This run uses the ASAP7 PDK with modified .lib files. The gates' delay, capacitance and power values were changed, so the results differ from those of the original ASAP7. The other PDK files (.lef, .gds, wire RC) are unchanged.

$ cat src/rtl/snn_pkg.sv
// Shared spiking-network widths and the weight saturating-update helper.
package snn_pkg;

   localparam int unsigned W_WIDTH     = 8;
   localparam int unsigned TRACE_WIDTH = 4;

   // weight + ltp - ltd in W_WIDTH+2 signed arithmetic, clamped to [0, 2^W_WIDTH-1]
   function automatic logic [W_WIDTH-1:0] sat_add(input logic [W_WIDTH-1:0] weight,
                                                  input logic [W_WIDTH-1:0] ltp,
                                                  input logic [W_WIDTH-1:0] ltd);
      logic signed [W_WIDTH+1:0] sum;
      sum = $signed({2'b00, weight}) + $signed({2'b00, ltp}) - $signed({2'b00, ltd});
      if (sum[W_WIDTH+1])
         return '0;
      else if (sum[W_WIDTH])
         return '1;
      else
         return sum[W_WIDTH-1:0];
   endfunction

endpackage

$ cat src/rtl/spike_trace.sv
// Decaying spike trace: reloads to full scale on a spike, otherwise counts down to zero.
module spike_trace #(
   parameter int unsigned TRACE_WIDTH = 4
) (
   input  logic                   clk,
   input  logic                   rst,
   input  logic                   spike,
   output logic [TRACE_WIDTH-1:0] trace
);

   always_ff @(posedge clk) begin
      if (rst)
         trace <= '0;
      else if (spike)
         trace <= '1;
      else if (trace != '0)
         trace <= trace - TRACE_WIDTH'(1);
   end

endmodule

$ cat src/rtl/stdp_synapse.sv
// Plastic synapse: weighted current pulse per presynaptic spike, pair-based STDP weight update.
module stdp_synapse
   import snn_pkg::*;
#(
   parameter int unsigned W_INIT  = 64,
   parameter int unsigned A_PLUS  = 32,
   parameter int unsigned A_MINUS = 24
) (
   input  logic                   clk,
   input  logic                   rst,
   input  logic                   pre_spike,
   input  logic                   post_spike,
   input  logic                   learn_en,
   input  logic                   weight_load,
   input  logic [W_WIDTH-1:0]     weight_in,
   output logic [W_WIDTH-1:0]     current,
   output logic [W_WIDTH-1:0]     weight,
   output logic [TRACE_WIDTH-1:0] pre_trace,
   output logic [TRACE_WIDTH-1:0] post_trace,
   output logic                   ltp_event,
   output logic                   ltd_event
);

   localparam int unsigned P_WIDTH = TRACE_WIDTH + W_WIDTH;

   logic [P_WIDTH-1:0] prod_plus;
   logic [P_WIDTH-1:0] prod_minus;
   logic [W_WIDTH-1:0] ltp_term;
   logic [W_WIDTH-1:0] ltd_term;
   logic [W_WIDTH-1:0] weight_next;
   logic               ltp_hit;
   logic               ltd_hit;

   spike_trace #(.TRACE_WIDTH(TRACE_WIDTH)) u_pre_trace (
      .clk   (clk),
      .rst   (rst),
      .spike (pre_spike),
      .trace (pre_trace)
   );

   spike_trace #(.TRACE_WIDTH(TRACE_WIDTH)) u_post_trace (
      .clk   (clk),
      .rst   (rst),
      .spike (post_spike),
      .trace (post_trace)
   );

   // Both terms look at the traces as held before this edge, so pairing is causal.
   always_comb begin
      ltp_hit     = post_spike & learn_en & (pre_trace != '0);
      ltd_hit     = pre_spike & learn_en & (post_trace != '0);
      prod_plus   = P_WIDTH'(pre_trace) * P_WIDTH'(A_PLUS);
      prod_minus  = P_WIDTH'(post_trace) * P_WIDTH'(A_MINUS);
      ltp_term    = ltp_hit ? prod_plus[P_WIDTH-1:TRACE_WIDTH] : '0;
      ltd_term    = ltd_hit ? prod_minus[P_WIDTH-1:TRACE_WIDTH] : '0;
      weight_next = sat_add(weight, ltp_term, ltd_term);
   end

   always_ff @(posedge clk) begin
      if (rst) begin
         weight    <= W_WIDTH'(W_INIT);
         current   <= '0;
         ltp_event <= 1'b0;
         ltd_event <= 1'b0;
      end else begin
         current   <= pre_spike ? weight : '0;
         ltp_event <= ltp_hit;
         ltd_event <= ltd_hit;
         weight    <= weight_load ? weight_in : weight_next;
      end
   end

endmodule

$ cat config.mk
export PLATFORM = asap7
export DESIGN_NAME = stdp_synapse
export DESIGN_NICKNAME = d
export VERILOG_FILES = /design/src/rtl/snn_pkg.sv /design/src/rtl/spike_trace.sv /design/src/rtl/stdp_synapse.sv
export SDC_FILE = /design/constraint.sdc
export NUM_CORES = 1
export LEC_CHECK = 0
export BC_NLDM_LIB_FILES = /design/modified/asap7sc7p5t_AO_RVT_FF_nldm_211120.lib /design/modified/asap7sc7p5t_INVBUF_RVT_FF_nldm_220122.lib /design/modified/asap7sc7p5t_OA_RVT_FF_nldm_211120.lib /design/modified/asap7sc7p5t_SIMPLE_RVT_FF_nldm_211120.lib /design/modified/asap7sc7p5t_SEQ_RVT_FF_nldm_220123.lib
export CORE_MARGIN = 1.5
export CORE_UTILIZATION = 50
export CORNER = BC
export DETAILED_ROUTE_END_ITERATION = 8
export DONT_BUFFER_PORTS = 1
export HOLD_SLACK_MARGIN = 3.0
export PLACE_DENSITY = 0.68
export SYNTH_ARGS = -nofsm -noshare
export SYNTH_HDL_FRONTEND = slang
export SYNTH_SLANG_ARGS = --single-unit
export TNS_END_PERCENT = 5
$ cat constraint.sdc
# times in ps, capacitances in fF
create_clock -name clk -period 510 [get_ports clk]
set_clock_uncertainty 15 [all_clocks]
set_input_delay 51 -clock clk [delete_from_list [all_inputs] [get_ports clk]]
set_output_delay 51 -clock clk [all_outputs]
set_load 1 [all_outputs]
$ cat asap7_excerpts/config.mk
# Some lines of asap7/config.mk
# A value set with ?= is a default, which the design's own settings replace.
export DONT_USE_CELLS          = *x1p*_ASAP7* *xp*_ASAP7*
export DONT_USE_CELLS          += SDF* ICG*
export MIN_ROUTING_LAYER       ?= M2
export MIN_CLK_ROUTING_LAYER   ?= M4
export MAX_ROUTING_LAYER       ?= M7
$ cat asap7_excerpts/tech.lef
# Some lines of asap7/lef/asap7_tech_1x_201209.lef
LAYER M1
  TYPE ROUTING ;
  DIRECTION VERTICAL ;
  PITCH 0.036 ;
  WIDTH 0.018 ;
END M1
LAYER M2
  TYPE ROUTING ;
  DIRECTION HORIZONTAL ;
  WIDTH 0.018 ;
  PITCH 0.045 0.036 ;
END M2
LAYER M3
  TYPE ROUTING ;
  DIRECTION VERTICAL ;
  PITCH 0.036 ;
  WIDTH 0.018 ;
END M3
LAYER M4
  TYPE ROUTING ;
  DIRECTION HORIZONTAL ;
  PITCH 0.048 ;
  WIDTH 0.024 ;
END M4
LAYER M5
  TYPE ROUTING ;
  DIRECTION VERTICAL ;
  PITCH 0.048 ;
  WIDTH 0.024 ;
END M5
LAYER M6
  TYPE ROUTING ;
  DIRECTION HORIZONTAL ;
  PITCH 0.064 ;
  WIDTH 0.032 ;
END M6
LAYER M7
  TYPE ROUTING ;
  DIRECTION VERTICAL ;
  PITCH 0.064 ;
  WIDTH 0.032 ;
  TYPE ROUTING ;
  DIRECTION VERTICAL ;
END M7
# Some lines of asap7/lef/asap7sc7p5t_28_R_1x_220121a.lef
SITE asap7sc7p5t
  CLASS CORE ;
  SIZE 0.054 BY 0.270 ;
END asap7sc7p5t
$ cat asap7_excerpts/setRC.tcl
# Some lines of asap7/setRC.tcl
# Resistance in kohm and capacitance in fF, per um of wire. Final timing uses extracted values instead.
set_layer_rc -layer M2 -resistance 4.62311E-02 -capacitance 1.84542E-01
set_layer_rc -layer M3 -resistance 3.63251E-02 -capacitance 1.53955E-01
set_layer_rc -layer M4 -resistance 2.03083E-02 -capacitance 1.89434E-01
set_layer_rc -layer M5 -resistance 1.93005E-02 -capacitance 1.71593E-01
set_layer_rc -layer M6 -resistance 1.18619E-02 -capacitance 1.76146E-01
set_layer_rc -layer M7 -resistance 1.25311E-02 -capacitance 1.47030E-01
set_wire_rc -signal -resistance 3.23151E-02 -capacitance 1.73323E-01
set_wire_rc -clock -resistance 5.13971E-02 -capacitance 1.44549E-01
$ cat asap7_excerpts/modified/cells.lib
/* modified .lib (not the original values) */
/* Excerpt of the modified library that the flow read. It holds, for a selection of cell families,
   the type with the most instances after synthesis. It also covers part of the worst setup path
   after layout. Some of that path's arcs have their delay table, with only the index points near
   the path's slews and loads. Where several tables fit an arc's edges, the slowest sets its delay;
   tables that set no delay on this path are left out. Further tables are examples, with their first
   few index points only. All files have the units and conditions of the first. Everything else is
   left out. */
/* /design/modified/asap7sc7p5t_AO_RVT_FF_nldm_211120.lib (modified) */
library (asap7sc7p5t_AO_RVT_FF_nldm_211120) {
  delay_model : table_lookup;
  capacitive_load_unit (1,ff);
  leakage_power_unit : "1pW";
  time_unit : "1ps";
  voltage_unit : "1V";
  nom_voltage : 0.77;
  lu_table_template (delay_template_7x7_x1) {
    variable_1 : input_net_transition;
    variable_2 : total_output_net_capacitance;
  }
  cell (AO21x1_ASAP7_75t_R) {
    area : 0.08748;
    leakage_power () {
      value : 37.7269;
    }
    pin (Y) {
      direction : output;
      function : "(A1 * A2) + (B)";
      max_capacitance : 46.08;
    }
    pin (A1) {
      direction : input;
      capacitance : 0.403005;
    }
    pin (A2) {
      direction : input;
      capacitance : 0.412212;
    }
    pin (B) {
      direction : input;
      capacitance : 0.412401;
    }
  }
  cell (AOI21x1_ASAP7_75t_R) {
    area : 0.11664;
    pin (Y) {
      direction : output;
      function : "(!A1 * !B) + (!A2 * !B)";
      max_capacitance : 23.04;
      timing () {
        related_pin : "A2";
        timing_sense : negative_unate;
        timing_type : combinational;
        cell_rise (delay_template_7x7_x1) {
          index_1 ("5, 10");
          index_2 ("0.36, 0.72");
          values ( \
            "7.28094, 8.33355", \
            "8.54211, 9.65301" \
          );
        }
      }
    }
    pin (A1) {
      direction : input;
      capacitance : 0.805863;
    }
    pin (A2) {
      direction : input;
      capacitance : 0.70835;
    }
    pin (B) {
      direction : input;
      capacitance : 0.807053;
    }
  }
}
/* /design/modified/asap7sc7p5t_INVBUF_RVT_FF_nldm_220122.lib (modified) */
library (asap7sc7p5t_INVBUF_RVT_FF_nldm_211120) {
  lu_table_template (delay_template_7x7_x1) {
    variable_1 : input_net_transition;
    variable_2 : total_output_net_capacitance;
  }
  power_lut_template (power_template_7x7_x1) {
    variable_1 : input_transition_time;
    variable_2 : total_output_net_capacitance;
  }
  cell (BUFx2_ASAP7_75t_R) {
    area : 0.0729;
    leakage_power () {
      value : 46.9684;
    }
    pin (Y) {
      direction : output;
      function : "A";
      max_capacitance : 92.16;
      timing () {
        related_pin : "A";
        timing_sense : positive_unate;
        timing_type : combinational;
        cell_rise (delay_template_7x7_x1) {
          index_1 ("10, 20");
          index_2 ("1.44, 2.88, 5.76");
          values ( \
            "15.9563, 18.5169, 23.0719", \
            "18.9895, 21.5342, 26.0777" \
          );
        }
      }
    }
    pin (A) {
      direction : input;
      capacitance : 0.525108;
    }
  }
  cell (INVx1_ASAP7_75t_R) {
    area : 0.04374;
    leakage_power () {
      value : 16.6343;
    }
    pin (Y) {
      direction : output;
      function : "!A";
      max_capacitance : 46.08;
      timing () {
        related_pin : "A";
        timing_sense : negative_unate;
        timing_type : combinational;
        cell_rise (delay_template_7x7_x1) {
          index_1 ("20, 40, 80");
          index_2 ("1.44, 2.88");
          values ( \
            "7.85713, 10.9305", \
            "10.4626, 14.5797", \
            "14.1373, 19.6255" \
          );
        }
      }
      internal_power () {
        related_pin : "A";
        rise_power (power_template_7x7_x1) {
          index_1 ("5, 10");
          index_2 ("0.72, 1.44");
          values ( \
            "0.146747, 0.151136", \
            "0.141292, 0.143934" \
          );
        }
      }
    }
    pin (A) {
      direction : input;
      capacitance : 0.560647;
    }
  }
}
/* /design/modified/asap7sc7p5t_OA_RVT_FF_nldm_211120.lib (modified) */
library (asap7sc7p5t_OA_RVT_FF_nldm_211120) {
  lu_table_template (delay_template_7x7_x1) {
    variable_1 : input_net_transition;
    variable_2 : total_output_net_capacitance;
  }
  cell (OA21x2_ASAP7_75t_R) {
    area : 0.10206;
    leakage_power () {
      value : 43.8054;
    }
    pin (Y) {
      direction : output;
      function : "(A1 * B) + (A2 * B)";
      max_capacitance : 92.16;
      timing () {
        related_pin : "B";
        timing_sense : positive_unate;
        timing_type : combinational;
        when : "(A1 * !A2)";
        cell_rise (delay_template_7x7_x1) {
          index_1 ("5, 10, 20");
          index_2 ("1.44, 2.88");
          values ( \
            "18.8159, 21.7749", \
            "19.8809, 22.8381", \
            "21.9607, 24.9137" \
          );
        }
      }
    }
    pin (A1) {
      direction : input;
      capacitance : 0.568888;
    }
    pin (A2) {
      direction : input;
      capacitance : 0.596611;
    }
    pin (B) {
      direction : input;
      capacitance : 0.585415;
    }
  }
}
/* /design/modified/asap7sc7p5t_SIMPLE_RVT_FF_nldm_211120.lib (modified) */
library (asap7sc7p5t_SIMPLE_RVT_FF_nldm_250407) {
  lu_table_template (delay_template_7x7) {
    variable_1 : input_net_transition;
    variable_2 : total_output_net_capacitance;
  }
  power_lut_template (power_template_7x7) {
    variable_1 : input_transition_time;
    variable_2 : total_output_net_capacitance;
  }
  cell (AND3x1_ASAP7_75t_R) {
    area : 0.08748;
    cell_leakage_power : 50.2962;
    leakage_power () {
      value : 50.2962;
    }
    pin (Y) {
      direction : output;
      function : "(A * B * C)";
      max_capacitance : 46.08;
      timing () {
        related_pin : "C";
        timing_sense : positive_unate;
        timing_type : combinational;
        cell_rise (delay_template_7x7) {
          index_1 ("5, 10");
          index_2 ("0.72, 1.44, 2.88");
          values ( \
            "16.7917, 19.3446, 23.7077", \
            "17.4479, 19.9962, 24.3617" \
          );
        }
      }
      internal_power () {
        related_pin : "C";
        rise_power (power_template_7x7) {
          index_1 ("5, 10, 20");
          index_2 ("0.72, 1.44, 2.88");
          values ( \
            "0.481626, 0.494705, 0.510489", \
            "0.467425, 0.480363, 0.496195", \
            "0.454248, 0.462712, 0.476816" \
          );
        }
      }
    }
    pin (A) {
      direction : input;
      capacitance : 0.601056;
    }
    pin (B) {
      direction : input;
      capacitance : 0.563451;
    }
    pin (C) {
      direction : input;
      capacitance : 0.593784;
    }
  }
  cell (FAx1_ASAP7_75t_R) {
    area : 0.20412;
    cell_leakage_power : 93.0752;
    leakage_power () {
      value : 93.0752;
    }
    pin (CON) {
      direction : output;
      function : "(!A * !B) + (!A * !CI) + (!B * !CI)";
      max_capacitance : 46.08;
      timing () {
        related_pin : "B";
        timing_sense : negative_unate;
        timing_type : combinational;
        when : "(A * !CI)";
        cell_fall (delay_template_7x7) {
          index_1 ("20, 40, 80, 160");
          index_2 ("1.44, 2.88");
          values ( \
            "21.1135, 27.5579", \
            "26.5698, 33.9657", \
            "33.5591, 43.2187", \
            "42.2607, 54.9805" \
          );
        }
      }
    }
    pin (SN) {
      direction : output;
      function : "(A * B * !CI) + (A * !B * CI) + (!A * B * CI) + (!A * !B * !CI)";
      max_capacitance : 46.08;
    }
    pin (A) {
      direction : input;
      capacitance : 1.71636;
    }
    pin (B) {
      direction : input;
      capacitance : 1.88326;
    }
    pin (CI) {
      direction : input;
      capacitance : 1.38708;
    }
  }
  cell (NAND2x1_ASAP7_75t_R) {
    area : 0.08748;
    cell_leakage_power : 40.1625;
    leakage_power () {
      value : 40.1625;
    }
    pin (Y) {
      direction : output;
      function : "(!A) + (!B)";
      max_capacitance : 46.08;
      timing () {
        related_pin : "A";
        timing_sense : negative_unate;
        timing_type : combinational;
        cell_rise (delay_template_7x7) {
          index_1 ("5, 10");
          index_2 ("0.72, 1.44, 2.88");
          values ( \
            "8.22024, 10.3426, 14.4683", \
            "9.95762, 12.0927, 16.2464" \
          );
        }
      }
    }
    pin (A) {
      direction : input;
      capacitance : 1.02503;
    }
    pin (B) {
      direction : input;
      capacitance : 1.02652;
    }
  }
  cell (NOR2x1_ASAP7_75t_R) {
    area : 0.08748;
    cell_leakage_power : 27.065;
    leakage_power () {
      value : 27.065;
    }
    pin (Y) {
      direction : output;
      function : "(!A * !B)";
      max_capacitance : 46.08;
      timing () {
        related_pin : "A";
        timing_sense : negative_unate;
        timing_type : combinational;
        cell_rise (delay_template_7x7) {
          index_1 ("5, 10");
          index_2 ("0.72, 1.44, 2.88");
          values ( \
            "7.55087, 9.65316, 13.765", \
            "8.90717, 11.0766, 15.2089" \
          );
        }
      }
    }
    pin (A) {
      direction : input;
      capacitance : 0.838869;
    }
    pin (B) {
      direction : input;
      capacitance : 0.850226;
    }
  }
  cell (OR3x1_ASAP7_75t_R) {
    area : 0.08748;
    cell_leakage_power : 40.7718;
    leakage_power () {
      value : 40.7718;
    }
    pin (Y) {
      direction : output;
      function : "(A) + (B) + (C)";
      max_capacitance : 46.08;
      timing () {
        related_pin : "A";
        timing_sense : positive_unate;
        timing_type : combinational;
        cell_rise (delay_template_7x7) {
          index_1 ("5, 10, 20");
          index_2 ("0.72, 1.44");
          values ( \
            "10.0854, 12.1868", \
            "11.5061, 13.6102", \
            "13.4467, 15.5811" \
          );
        }
      }
    }
    pin (A) {
      direction : input;
      capacitance : 0.477197;
    }
    pin (B) {
      direction : input;
      capacitance : 0.447627;
    }
    pin (C) {
      direction : input;
      capacitance : 0.471776;
    }
  }
  cell (XNOR2x2_ASAP7_75t_R) {
    area : 0.16038;
    cell_leakage_power : 64.8333;
    leakage_power () {
      value : 64.8333;
    }
    pin (Y) {
      direction : output;
      function : "(A * B) + (!A * !B)";
      max_capacitance : 92.16;
      timing () {
        related_pin : "B";
        timing_sense : non_unate;
        timing_type : combinational;
        cell_rise (delay_template_7x7) {
          index_1 ("5, 10");
          index_2 ("1.44, 2.88");
          values ( \
            "16.4271, 18.2683", \
            "17.6159, 19.4514" \
          );
        }
      }
    }
    pin (A) {
      direction : input;
      capacitance : 1.08224;
    }
    pin (B) {
      direction : input;
      capacitance : 1.01434;
    }
  }
}
/* /design/modified/asap7sc7p5t_SEQ_RVT_FF_nldm_220123.lib (modified) */
library (asap7sc7p5t_SEQ_RVT_FF_nldm_220123) {
  lu_table_template (delay_template_7x7) {
    variable_1 : input_net_transition;
    variable_2 : total_output_net_capacitance;
  }
  power_lut_template (passive_power_template_7x1) {
    variable_1 : input_transition_time;
  }
  cell (DFFHQNx1_ASAP7_75t_R) {
    area : 0.2916;
    leakage_power () {
      value : 70.8281;
    }
    pin (QN) {
      direction : output;
      function : "IQN";
      max_capacitance : 46.08;
      timing () {
        related_pin : "CLK";
        timing_sense : non_unate;
        timing_type : rising_edge;
        cell_fall (delay_template_7x7) {
          index_1 ("20, 40");
          index_2 ("5.76, 11.52");
          values ( \
            "40.4534, 51.4004", \
            "43.354, 54.2933" \
          );
        }
      }
    }
    pin (CLK) {
      direction : input;
      capacitance : 0.448929;
      internal_power () {
        when : "(!D * !QN)";
        fall_power (passive_power_template_7x1) {
          index_1 ("5, 10, 20");
          values ( \
            "1.03651, 1.02815, 1.0207" \
          );
        }
      }
    }
    pin (D) {
      direction : input;
      capacitance : 0.534361;
    }
    ff (IQN,IQNN) {
      clocked_on : "CLK";
      next_state : "!D";
    }
  }
}
Results with the modified .lib:
======== Yosys cells after proc, flatten, opt, wreduce, memory -nomap -nowiden ========
Index checks and enable logic that the tools add are counted.
storage, ports and cells
  register bits ........................... 26
  bits of input ports ..................... 14
  output and inout port bits .............. 26
cells by class
  $add $sub $neg .......................... 4
  $mul .................................... 1
  multiplexer cells ....................... 9
  bitwise operators ....................... 5
  reductions and logical operators ........ 5
operator list
  operator                                          count
  2-to-1 mux 8 bit                                  3
  2-to-1 mux 4 bit                                  4
  2-to-1 mux 5 bit                                  2
  subtractor 9 x 5 -> 10 bit                        1
  adder 8 x 5 -> 9 bit                              1
  nonzero test 4 bit                                2
  subtractor 4 x 1 -> 4 bit, second input constant  2
  multiplier 4 x 2 -> 6 bit, second input constant  1
  AND 1 bit                                         4
  nonzero test 2 bit                                2
  OR reduction 2 bit                                1
  inverter 1 bit                                    1

======== Logic depth before layout (Yosys ltp) ========
  depth after elaboration ................. 8
  gate-level depth with buffers ........... 16
  depth with buffers taken out ............ 13

======== Hierarchy ========
Synthesis repeated with hierarchy kept, for this count alone.
second synthesis, totals
  cell total of the unflattened synthesis .. 188
  area total of the unflattened synthesis .. 23.445 sq um
modules (own cells, without submodules)
  module        instances  cells an instance  area an instance (sq um)  sequential area each (sq um)
  stdp_synapse  1          148                17.788                    5.249
  spike_trace   2          20                 2.829                     1.166

======== Least setup slack after synthesis ========
OpenSTA, ideal clock, no wires.
  path type ............................... flip-flop to flip-flop
  start ................................... register u_post_trace.trace[1]
  end ..................................... register weight[7]
  library setup time ...................... 11.0 ps
  arrival time ............................ 343.6 ps
  required time ........................... 484.0 ps
  slack ................................... 140.4 ps
  stages on the path, launching flop included .. 17
  period minus slack after synthesis ...... 369.6 ps
  path through ............................ DFFHQNx1 > BUFx6f > INVx1 > AO21x1 > OA21x2 > XNOR2x2 > AND3x1 > INVx1 > FAx1 > FAx1 > MAJx2 > AO21x1 > OA211x2 > BUFx6f > NAND3x1 > AO32x1 > BUFx3
on the way
  cells in the longest elaborated chain, start to end .. 7
  elaborated cells between the ends (all ways) .. 8
  classes of those cells .................. 1 x add/sub; 1 x mul; 4 x mux; 1 x bitwise; 1 x reduce/logical
ends and longest elaborated chain
  element                                                            line                source
  from (decl)                                                        spike_trace.sv:8    output logic [TRACE_WIDTH-1:0] trace
  from (signal assigned)                                             spike_trace.sv:17   trace <= trace - TRACE_WIDTH'(1);
  branches (longest 2 deep; another with multiplier 4 x 2 -> 6 bit)  n/a
  2-to-1 mux 5 bit *                                                 stdp_synapse.sv:55  ltd_term = ltd_hit ? prod_minus[P_WIDTH-1:TRACE_WIDTH] : '0;
  subtractor 9 x 5 -> 10 bit *                                       snn_pkg.sv:12       sum = $signed({2'b00, weight}) + $signed({2'b00, ltp}) - $signed({2'b00, ltd});
  2-to-1 mux 8 bit                                                   snn_pkg.sv:15       else if (sum[W_WIDTH])
  2-to-1 mux 8 bit *                                                 snn_pkg.sv:13       if (sum[W_WIDTH+1])
  2-to-1 mux 8 bit *                                                 stdp_synapse.sv:69  weight <= weight_load ? weight_in : weight_next;
  to (signal assigned)                                               stdp_synapse.sv:61  weight <= W_WIDTH'(W_INIT);
  to (signal assigned)                                               stdp_synapse.sv:69
  to (decl)                                                          stdp_synapse.sv:17  output logic [W_WIDTH-1:0] weight,
Mark *: on every way between the ends.
A chain may end at the register's enable or synchronous reset.

======== Final worst setup path ========
  start ................................... register u_post_trace.trace[1]
  end ..................................... register weight[3]
Same word-level chain as after synthesis.

======== The excerpt's cells in the synthesized netlist ========
instances and area
  cell              count  area (sq um)
  INVx1             37     1.618
  DFFHQNx1          26     7.582
  AND3x1            16     1.400
  AO21x1            13     1.137
  NAND2x1           12     1.050
  BUFx2             11     0.802
  OA21x2            8      0.816
  XNOR2x2           7      1.123
  AOI21x1           7      0.816
  FAx1              5      1.021
  NOR2x1            5      0.437
  OR3x1             5      0.437
  other types (15)  48     5.613
  total             200    23.853

======== Slew, load and delay along the final worst setup path ========
With extracted wires. A load is pins plus wire; the timer also models wire resistance, so a delay can differ from the table's value at that load.
start of the path
  path type ............................... flip-flop to flip-flop
  launch clock arrival .................... 39.8 ps
arc by arc
  cell      arc      edge in and out  wire delay to the input (ps)  slew at the input (ps)  load capacitance (fF)  cell delay (ps)
  DFFHQNx1  CLK->QN  rise->fall       0.0                           33.5                    5.95                   42.6
  INVx1     A->Y     fall->rise       0.4                           29.9                    2.30                   11.2
  AO21x1    A2->Y    rise->rise       0.1                           14.4                    2.48                   21.9
  OA21x2    B->Y     rise->rise       0.1                           20.0                    1.25                   21.5
  XNOR2x2   B->Y     rise->rise       0.1                           10.0                    0.63                   16.6
  AND3x1    C->Y     rise->rise       0.0                           5.5                     0.60                   16.4
  INVx1     A->Y     rise->fall       0.0                           8.1                     1.44                   4.9
  FAx1      CI->SN   fall->rise       0.1                           6.4                     2.63                   52.5
  FAx1      B->CON   rise->fall       0.3                           62.2                    2.29                   35.5
  MAJx2     C->Y     fall->fall       0.1                           43.8                    2.51                   32.0
  AO21x1    A2->Y    fall->fall       0.3                           13.7                    0.53                   16.8
  OA211x2   B->Y     fall->fall       0.0                           6.8                     6.70                   40.2
  AO21x1    A1->Y    fall->fall       0.7                           28.8                    0.92                   23.2
  AOI21x1   A2->Y    fall->rise       0.1                           9.4                     0.59                   9.1
  BUFx2     A->Y     rise->rise       0.0                           15.1                    0.62                   16.1
at the end point
  arrival time ............................ 402.9 ps
  required time ........................... 531.8 ps
  slack ................................... 129.0 ps

Results with the modified .lib:
==> impl_results.md <==
* Mean Syn Cell Area at 0.119 sq um
* IO Pins at 40
* Hold Fails Final Rpt at 0
* Grt ovf at 0
* First-pass GRT wire length at 698 microns
* CTS Buf Count at 3
* Vias at 1562
* Fin crit share at 74.7%
* Placer Congestion at 0.519
* Slowest stage delay, CP at 53 ps
* Final setup fails at 0
* Setup TNS at 0 ps
* Synth-to-Final Area Change at 4.40%
* Finished Cell Area at 24.9 sq um
* Critical path buffers and inverters at 3
* WL final at 434 microns
* Clk root buf: BUFx2
* Mapped cell area at 23.9 sq um
* DRC violations left at 0
* PD cells at 15300 nW/um^2
* Placed Instance Area at 23.6 sq um
* Core footprint at 46.3 sq um
* Max cap viols at 0
* Slew margin rel. at 79.1%
* # clock sinks at 26
* Crit path max-delay cell type: FAx1
* CTS H-tree lvls at 1
* Seq/Total Area, Yosys at 31.8%
* Detailed placement HPWL at 346 microns
* Vert. Die Dim at 9.91 microns
* Critical Path, Cell by Cell: INVx1, AO21x1, OA21x2, XNOR2x2, AND3x1, INVx1, FAx1, FAx1, MAJx2, AO21x1, OA211x2, AO21x1, AOI21x1, BUFx2
* Worst-skew pair later-pin latency at 40 ps
* Maximum clock path buffer count at 2
* Fin crit period at 381 ps
* Worst EP required at 532 ps
* # fillers at 257
* Largest net degree at the start of global routing at 19
* Smallest setup slack after layout at 129 ps
* Cells after synthesis at 200
* Max-slew violation count at 0
* Measured slew at the worst slew-check pin at 66.8 ps
* Critical Path End Type: register
* Final net count at 217
* Cell taking the most area after synthesis: DFFHQNx1
* Startpoint Class: register
* Min-Delay Path Class: input pin to register
* Antenna Violating Nets Remaining at 0
* Vias in the first global route at 1520
* Avg WL per Cell at 1.76 microns
* Die X at 9.91 microns
* Worst reg2reg setup slack at 129 ps
* Vias per inst at 6.32
* F_max at 2620 MHz
* Rows at 25
* Post-layout power at 382 uW
* First-pass detailed-route iteration total at 2
* N_diodes at 0
* Leak Pwr at 0.00777 uW
* Largest delay contributor family on the critical path: compound AO/OA/AOI/OAI gates
* Arr. time, crit path at 403 ps
* Tot GR Track Use at 5.48%
* RSZ-0062 raised after global routing: no
* Status: completed
* Pre-CTS WS at 143 ps
* Critical setup path kind: register to register
* Post-synthesis register bit count at 26
* Share of post-route cells with drive strength above 1 at 26.9%
* Die ar. at 98.1 sq um
* Yosys warns at 1
* Worst vdd ir at 3.15 mV
* Number of port buffers at 0
* CP dominant cell by count: AO21x1
* Synth cell types at 27
* DR iter-0 viols at 5
* CTS tree: done
* CP Max Fanout at 8
* Starting Density at 51.5%
* Syn Nets at 219
* Largest cells by area after synthesis: DFFHQNx1 (32%), INVx1 (6.8%), AND3x1 (5.9%)
* Yosys top cell area share at 31.8%
* Clock Pin Slew Worst Setup and Hold Paths at 34 ps
## per-stage QoR
stage	utilization (%)	instances	hold slack (ps)
finish	53.8	247	6.34
global placement	51.1	231	22.4
detailed placement	51.1	231	22.7
global route	53.8	247	5.48
floorplan	-	200	19.7
CTS	53.8	247	5.84
## synth_stat cells, drive strengths merged
cell type,count
AND2,8
XNOR2,7
INV,37
AO22,1
MAJ,2
DFFHQN,26
NOR2,5
AO32,4
XOR2,4
OR3,5
AND4,4
OAI21,4
OA211,4
AOI211,1
NAND3,1
AOI221,2
OA21,8
OR2,4
AOI21,7
AND3,16
AO21,13
BUF,19
OR4,1
FA,5
NAND2,12
## cell families after synthesis
logic type                 after synthesis  synth area share, %
adders and majority gates                7                 5.38
DFF                                     26                 31.8
buffers and inverters                   56                 13.8
xor gates and xnor gates                11                 7.40
and+or+nand+nor                         56                 21.1
AOI/OAI and AO/OA                       44                 20.5
## report_power, final
| group | switching, uW | leakage (uW) | internal, uW | total [uW] |
|---|---|---|---|---|
| Combinational | 77.4 | 0.00567 | 112 | 190 |
| Clock | 21.1 | 0.000153 | 21.3 | 42.4 |
| Sequential | 12.6 | 0.00195 | 137 | 150 |
## final cells by class
class                      count  area, sq um  share of cell area (%)
multi-input combinational    118         13.0                    52.1
sequential                    26         7.58                    30.4
inverter                      37         1.62                    6.50
tap                           50         1.46                    5.85
timing repair buffer          12        0.875                    3.51
clock buffer                   4        0.394                    1.58
## timing repair
item                                    in CTS  in global routing
gates resized for setup                      0                  0
hold buffers                                12                  0
endpoints found under the hold margin       23                  0
endpoints found under the setup margin       0                  0
setup buffers                                0                  0
## layout by cell type, fill, tap and decap left out, types with 2 or more instances in the layout
master and n:
OR2x2 4, BUFx2 15, AO32x1 4, OA21x2 8
AOI221x1 2, OAI21x1 4, AND4x1 4, FAx1 5
OR3x1 5, NOR2x1 5, NAND2x1 12, AO21x1 13
INVx1 37, MAJx2 2, XOR2x2 4, XNOR2x2 7
AND2x2 8, AOI21x1 7, DFFHQNx1 26, AND3x1 16
OA211x2 4
## final timing paths
| path | startpoint | endpoint | cells past startpoint |
|---|---|---|---|
| worst max-delay path | u_post_trace.trace[1] | weight[3] | 14 |
| worst min-delay path | weight_in[1] | weight[1] | 2 |
| worst max register to register | u_post_trace.trace[1] | weight[3] | 14 |
| worst min register to register | weight[0] | current[0] | 2 |
## layer usage
metal / up-vias / global-route usage (%) / wire length, microns
M7: - / 0 / 0
M6: 0 / 0 / 0
M5: 0 / 2.04 / 24
M4: 21 / 2.67 / 58
M3: 115 / 10.3 / 185
M2: 802 / 11.7 / 165
M1: 624 / - / -
## state kept, by name, indices dropped and copies added (netlist names)
| signal | count |
|---|---|
| ltp_event | 1 |
| u_pre_trace.trace | 4 |
| weight | 8 |
| ltd_event | 1 |
| current | 8 |
| u_post_trace.trace | 4 |
## worst reg2reg max path, stage delays in order, from the launching register on
cell and delay, ps:
DFFHQNx1 43, INVx1 12, AO21x1 22, OA21x2 22, XNOR2x2 17, AND3x1 16
INVx1 5, FAx1 53, FAx1 36, MAJx2 32, AO21x1 17, OA211x2 40
AO21x1 24, AOI21x1 9, BUFx2 16
No activity file was read; power rests on OpenSTA's default activity.
